[config.mk]
export PLATFORM = ihp-sg13g2
export DESIGN_NAME = regfile_scoreboard
export DESIGN_NICKNAME = d
export VERILOG_FILES = /design/src/rtl/regfile_pkg.sv /design/src/rtl/busy_table.sv /design/src/rtl/regfile_scoreboard.sv
export SDC_FILE = /design/constraint.sdc
export NUM_CORES = 2
export LEC_CHECK = 0
export BUFFER_PORTS_ARGS = -buffer_cell sg13g2_buf_4
export CORE_MARGIN = 20
export CORE_UTILIZATION = 47
export DETAILED_ROUTE_END_ITERATION = 10
export PLACE_DENSITY_LB_ADDON = 0.12
export SLEW_MARGIN = 20
export SYNTH_ARGS = -nofsm -noshare
export SYNTH_HDL_FRONTEND = slang
export SYNTH_HIERARCHICAL = 1
export SYNTH_SLANG_ARGS = --single-unit
[constraint.sdc]
create_clock -name clk -period 26.4 [get_ports clk]
set_input_delay 3.96 -clock clk [delete_from_list [all_inputs] [get_ports clk]]
set_output_delay 3.96 -clock clk [all_outputs]
set_load 0.02 [all_outputs]
[src/rtl/regfile_pkg.sv]
// Shared defaults and data/address types for the scoreboarded register file.
package regfile_pkg;

  localparam int DATA_WIDTH_DEF = 32;
  localparam int NUM_REGS_DEF   = 32;
  localparam int NUM_RD_DEF     = 2;
  localparam int DBG_REG_DEF    = 10;
  localparam int AW_DEF         = $clog2(NUM_REGS_DEF);

  typedef logic [AW_DEF-1:0]         reg_addr_t;
  typedef logic [DATA_WIDTH_DEF-1:0] reg_data_t;

endpackage

[src/rtl/busy_table.sv]
// One busy bit per register: set by an issued producer, cleared by its write-back.
// A set and a clear that hit the same register on one edge leave it busy.
module busy_table #(
  parameter int NUM_REGS = 32,
  parameter int AW       = 5
) (
  input  logic                clk,
  input  logic                rst,
  input  logic                set_en,
  input  logic [AW-1:0]       set_addr,
  input  logic                clr0_en,
  input  logic [AW-1:0]       clr0_addr,
  input  logic                clr1_en,
  input  logic [AW-1:0]       clr1_addr,
  output logic [NUM_REGS-1:0] busy
);

  logic [NUM_REGS-1:0] busy_d, busy_q;

  // NOTE: always_comb starts from a full default so no path leaves busy_d unassigned (no latch).
  always_comb begin
    busy_d = busy_q;
    for (int i = 0; i < NUM_REGS; i++) begin
      if (clr0_en && clr0_addr == AW'(i)) busy_d[i] = 1'b0;
      if (clr1_en && clr1_addr == AW'(i)) busy_d[i] = 1'b0;
      if (set_en  && set_addr  == AW'(i)) busy_d[i] = 1'b1;
    end
    busy_d[0] = 1'b0;
  end

  // NOTE: sequential state uses non-blocking assignments so every flop samples pre-edge values.
  always_ff @(posedge clk or posedge rst) begin
    if (rst) busy_q <= '0;
    else     busy_q <= busy_d;
  end

  assign busy = busy_q;

endmodule

[src/rtl/regfile_scoreboard.sv]
// Register file with two write ports (port 1 wins), write-to-read bypass,
// per-register busy tracking and a debug mirror of one stored register.
module regfile_scoreboard
  import regfile_pkg::*;
#(
  parameter int DATA_WIDTH = DATA_WIDTH_DEF,
  parameter int NUM_REGS   = NUM_REGS_DEF,
  parameter int NUM_RD     = NUM_RD_DEF,
  parameter int DBG_REG    = DBG_REG_DEF,
  localparam int AW        = (NUM_REGS > 1) ? $clog2(NUM_REGS) : 1
) (
  input  logic                               clk,
  input  logic                               rst,
  input  logic [NUM_RD-1:0][AW-1:0]          rd_addr,
  output logic [NUM_RD-1:0][DATA_WIDTH-1:0]  rd_data,
  output logic [NUM_RD-1:0]                  rd_busy,
  input  logic                               we0,
  input  logic [AW-1:0]                      wa0,
  input  logic [DATA_WIDTH-1:0]              wd0,
  input  logic                               we1,
  input  logic [AW-1:0]                      wa1,
  input  logic [DATA_WIDTH-1:0]              wd1,
  input  logic                               issue_en,
  input  logic [AW-1:0]                      issue_addr,
  output logic [DATA_WIDTH-1:0]              dbg_data
);

  logic [DATA_WIDTH-1:0] regs_d [NUM_REGS];
  logic [DATA_WIDTH-1:0] regs_q [NUM_REGS];
  logic [NUM_REGS-1:0]   busy_vec;
  logic                  we0_v, we1_v, issue_v;

  // x0 and addresses past the last register are inert for reads, writes and issues.
  function automatic logic addr_ok(input logic [AW-1:0] a);
    return (a != '0) && (int'(a) < NUM_REGS);
  endfunction

  assign we0_v   = we0 && addr_ok(wa0);
  assign we1_v   = we1 && addr_ok(wa1);
  assign issue_v = issue_en && addr_ok(issue_addr);

  busy_table #(
    .NUM_REGS (NUM_REGS),
    .AW       (AW)
  ) u_busy (
    .clk       (clk),
    .rst       (rst),
    .set_en    (issue_v),
    .set_addr  (issue_addr),
    .clr0_en   (we0_v),
    .clr0_addr (wa0),
    .clr1_en   (we1_v),
    .clr1_addr (wa1),
    .busy      (busy_vec)
  );

  always_comb begin
    for (int i = 0; i < NUM_REGS; i++) begin
      regs_d[i] = regs_q[i];
      if (we0_v && wa0 == AW'(i)) regs_d[i] = wd0;
      if (we1_v && wa1 == AW'(i)) regs_d[i] = wd1;
    end
    regs_d[0] = '0;
  end

  // NOTE: the array is reset on purpose: every register must read 0 after rst, not just x0.
  always_ff @(posedge clk or posedge rst) begin
    if (rst) begin
      for (int i = 0; i < NUM_REGS; i++) regs_q[i] <= '0;
    end else begin
      for (int i = 0; i < NUM_REGS; i++) regs_q[i] <= regs_d[i];
    end
  end

  // A bypassed read returns the incoming write and reports not busy; issues are never bypassed.
  always_comb begin
    for (int p = 0; p < NUM_RD; p++) begin
      rd_data[p] = '0;
      rd_busy[p] = 1'b0;
      if (!rst && addr_ok(rd_addr[p])) begin
        if (we1_v && wa1 == rd_addr[p]) begin
          rd_data[p] = wd1;
        end else if (we0_v && wa0 == rd_addr[p]) begin
          rd_data[p] = wd0;
        end else begin
          rd_data[p] = regs_q[rd_addr[p]];
          rd_busy[p] = busy_vec[rd_addr[p]];
        end
      end
    end
  end

  generate
    if (DBG_REG > 0 && DBG_REG < NUM_REGS) begin : g_dbg
      assign dbg_data = rst ? '0 : regs_q[DBG_REG];
    end else begin : g_no_dbg
      assign dbg_data = '0;
    end
  endgenerate

endmodule

# [Word-level counts from Yosys, hierarchy flattened]
# Cells that the tools add are included.
[classes] order_cmp=4 eq_ne=97 n_bitwise=2 n_mux=178 reduce_logical=170
[ops] cell="$mux W32" count=73
[ops] cell="$bmux W32 S5" count=2
[ops] cell="$eq A5 B5 Y1 const B" count=48
[ops] cell="$eq A5 B4 Y1 const B" count=24
[ops] cell="$logic_and A1 B1 Y1" count=102
[ops] cell="$mux W1" count=101
[ops] cell="$reduce_bool A3 Y1" count=31
[ops] cell="$reduce_bool A2 Y1" count=31
[ops] cell="$eq A5 B3 Y1 const B" count=12
[ops] cell="$eq A5 B2 Y1 const B" count=6
[ops] cell="$reduce_bool A5 Y1" count=5
[ops] cell="$eq A5 B5 Y1" count=4
[ops] cell="$eq A5 B1 Y1 const B" count=3
[ops] cell="$ge A6 B6 Y1 const B" count=2
[ops] cell="$lt A5 B6 Y1 const B" count=2
[ops] cell="$not A5 Y6" count=2
[ops] cell="$bmux W1 S5" count=2
[ops] cell="$logic_not A1 Y1" count=1
[word_totals] out_inout_bits=98 register_bits=1023 input_bits=94 wordCells=513

# [Longest topological paths before layout]
[logic_depth] word_depth=7 ltp_mapped=12 ltp_nobuf=6

# [By module]
# Netlist, hierarchy kept.
[by_module_without_submodules] mod="regfile_scoreboard" instances=1 area_per_inst_um2=125269.8 cells_each=7872
[by_module_without_submodules] mod="busy_table" instances=1 area_per_inst_um2=3242.3 cells_each=208

# [Worst setup path before layout]
# No wires, ideal clock.
[synth_timing] kind="input port to output port" from="input rst" to="output rd_data[38] (netlist bit)" stages=9 path_slack_ps=2610 t_arrival_ps=19830 cell_sequence="buf_1 > inv_1 > nand2_1 > a21o_1 > buf_1 > buf_4 > a221oi_1 > a21oi_1 > o21ai_1"
[synth_rtl] item="start, declared" line="regfile_scoreboard.sv:13" source="input logic rst,"
[synth_rtl] item="end, declared" line="regfile_scoreboard.sv:15" source="output logic [NUM_RD-1:0][DATA_WIDTH-1:0] rd_data,"

==> results.yml <==
placement:
  postPlaceCellArea_um2: 129000
  hpwl_um: 329000
  globalplace.congestion: 0.576
  portBuffers: 191
logic_synthesis:
  synth_cell_types: 38
  netlist_area_um2: 129000
  syn_area_per_cell_um2: 15.9
  yosysSeqAreaShare: 0.390
  yosys_warnings: 4
  synth-seq-cells: 1023
  ys.flop_type: "dfrbpq_1"
  synth_nets: 8174
  syn_inst: 8080
die:
  start_util: 0.475
  die_x_um: 563
  pin_count: 192
  nWellTaps: 0
  die_area_um2: 317000
  core_region_area_um2: 271000
  row_count: 137
  die_height_um: 563
clock_network:
  root_buffer: "buf_16"
  cts_buffers: 177
  clockBufferDepth: 4
  path_clk_slew_ns: 0.02
  cts_setup_buffers: 0
  clkLatencyLatePin_ns: 0.43
  cts.sinks: 1023
  cts_hold_buffers: 0
  tritoncts: "built"
  ctsResizeCount: 0
  htree_levels: 5
sta:
  finalSetupViolCount: 0
  max_slew_margin: 0.554
  rsz0062_at_grt: "no"
  fin_setup_tns_ns: 0
  hold_ws_ns: 0.290
  fin_crit_sh: 0.433
  fin_skew_ns: 0
  worst_pin_slew_ns: 1.12
  clock.fmax_mhz: 87.4
  finalHoldViolCount: 0
  post-route-min-period_ns: 11.44
  drv_fanout: 1
  slew_viol_final: 0
cells_and_area:
  area.sequential_um2: 50100
  area_delta_synth_final_pct: 6.46
  finalNetCount: 8835
  drive_gt1_frac: 0.0451
  design_area_um2: 137000
  fillCellCount: 15587
  multi_input_area_um2: 65700
  final_util: 0.505
routing:
  drc: 0
  wl_metal2_um: 176000
  dr_wl_metal3_um: 195000
  viasPerCell: 7.58
  drtIter0Drc: 5517
  wl_per_cell_um: 46.8
  routed_wl_um: 409000
  first_pass_iters: 5
  vias: 66218
  antenna_left: 0
  wl_metal4_um: 32800
pwr:
  p_leak_nw: 9150
  p_per_area_nw_per_um2: 38.6
  max-vdd-ir-drop_mv: 0.895
  power_w: 0.00528
global_route:
  grt.overflow.total: 0
  grt_max_degree: 17
  grt_usage: 0.160
  grt_pass1_vias: 63294
  grt_first_pass_wirelength_um: 567000
  grt_antenna_before_repair: 2
status:
  violations: "max-fanout violations"
  outcome: "finished, violations left"
critical_path:
  arrival_ns: 7.48
  cp_max_fo: 8
  critPathLaunchType: "input pin"
  worstPathRequired_ns: 22.44
  endpoint_kind: "output port"
  criticalPathCategory: "input pin to output port"
worst_hold_path:
  hold_class: "flip-flop to flip-flop"
flow_run:
  drv_cap: 0
==> area by class of cell <==
type | instances | area share
diodes | 1 | 0.0000398
tie cells | 1 | 0.0000530
repair buffers | 1556 | 0.0927
clock inverters | 1 | 0.0000398
clock buffers | 177 | 0.0587
multi-input cells | 5939 | 0.480
inverters | 43 | 0.00171
flip-flops and latches | 1023 | 0.366
==> power breakdown <==
group / switching (W) / total (W) / internal [W]
combinational: 0.000470 / 0.000929 / 0.000457
clock: 0.000525 / 0.00151 / 0.000977
sequential: 0.000240 / 0.00284 / 0.00260
total: 0.00124 / 0.00528 / 0.00404
==> final timing paths <==
kind | startpoint | end | slack (ns) | cells past startpoint
min | regs_q[169]$_DFFE_PP0P_ | regs_q[169]$_DFFE_PP0P_ | 0.29 | 2
max | rd_addr[0] | rd_data[27] | 14.96 | 14
min in group asynchronous | rst | u_busy/busy[11]$_DFFE_PP0P_ | 3.98 | 2
max reg2reg | regs_q[690]$_DFFE_PP0P_ | regs_q[690]$_DFFE_PP0P_ | 25.67 | 3
max in group asynchronous | rst | regs_q[467]$_DFFE_PP0P_ | 20.18 | 10
min reg2reg | regs_q[169]$_DFFE_PP0P_ | regs_q[169]$_DFFE_PP0P_ | 0.29 | 2
==> critical path: stages <==
cell	delay (ns)
buf_4	0.13
buf_1	0.25
buf_1	0.33
buf_1	0.29
buf_1	0.38
buf_1	0.37
buf_1	0.27
buf_1	0.32
mux4_1	0.24
nor2_1	0.04
nor4_1	0.47
o21ai_1	0.14
o21ai_1	0.14
buf_4	0.14
==> cell usage after synthesis (43+ instances only) <==
library cell,instances,area [um2]
o21ai_1,871,7900
nor2_1,782,5680
inv_1,43,234
buf_8,125,2950
a22oi_1,96,1040
mux2_1,220,3990
dfrbpq_1,1023,50100
nand2_1,643,4670
nand2b_1,161,1460
or2_1,58,526
a221oi_1,118,1710
nand3_1,108,980
buf_2,291,2640
a21oi_1,1433,13000
mux4_1,377,14400
and2_1,61,553
nor2b_1,780,7080
buf_4,278,4040
buf_1,379,2750
==> registers in the layout (all words and copies together), names as in the netlist <==
register	flops
u_busy/busy	31
regs_q	992
==> cell usage in the layout (no fill, tap or decap), types with 177 or more instances in the layout <==
cell type	n
a21oi_1	1433
buf_1	1365
dfrbpq_1	1023
o21ai_1	871
nor2_1	782
nor2b_1	780
nand2_1	643
mux4_1	377
mux2_1	220
buf_4	191
buf_16	177
==> metal layers <==
metal / GRT usage / vias to the layer above / part of all wire
Metal4: 0.0176 / 258 / 0.080
Metal3: 0.279 / 3316 / 0.48
Metal2: 0.346 / 31906 / 0.43
Metal5: 0.00510 / - / 0.012
Metal1: - / 30738 / -
==> cell families after synthesis <==
family / after synthesis / synth area share
buffers and inverters: 1117 / 0.0985
DFF: 1023 / 0.390
other: 1 / 0.0000565
and+or+nand+nor: 2786 / 0.181
muxes: 597 / 0.143
xor gates and xnor gates: 17 / 0.00192
AOI/OAI and AO/OA: 2539 / 0.186
==> metrics by stage <==
stage,instances,setup WS (ns)
2_1_floorplan,8080,2.61
3_3_place_gp,8562,15.11
3_5_place_dp,8562,15.06
4_1_cts,8740,15.05
5_1_grt,8740,14.80
6_report,8741,14.96
Note: power is estimated with default switching activity, not from simulation.
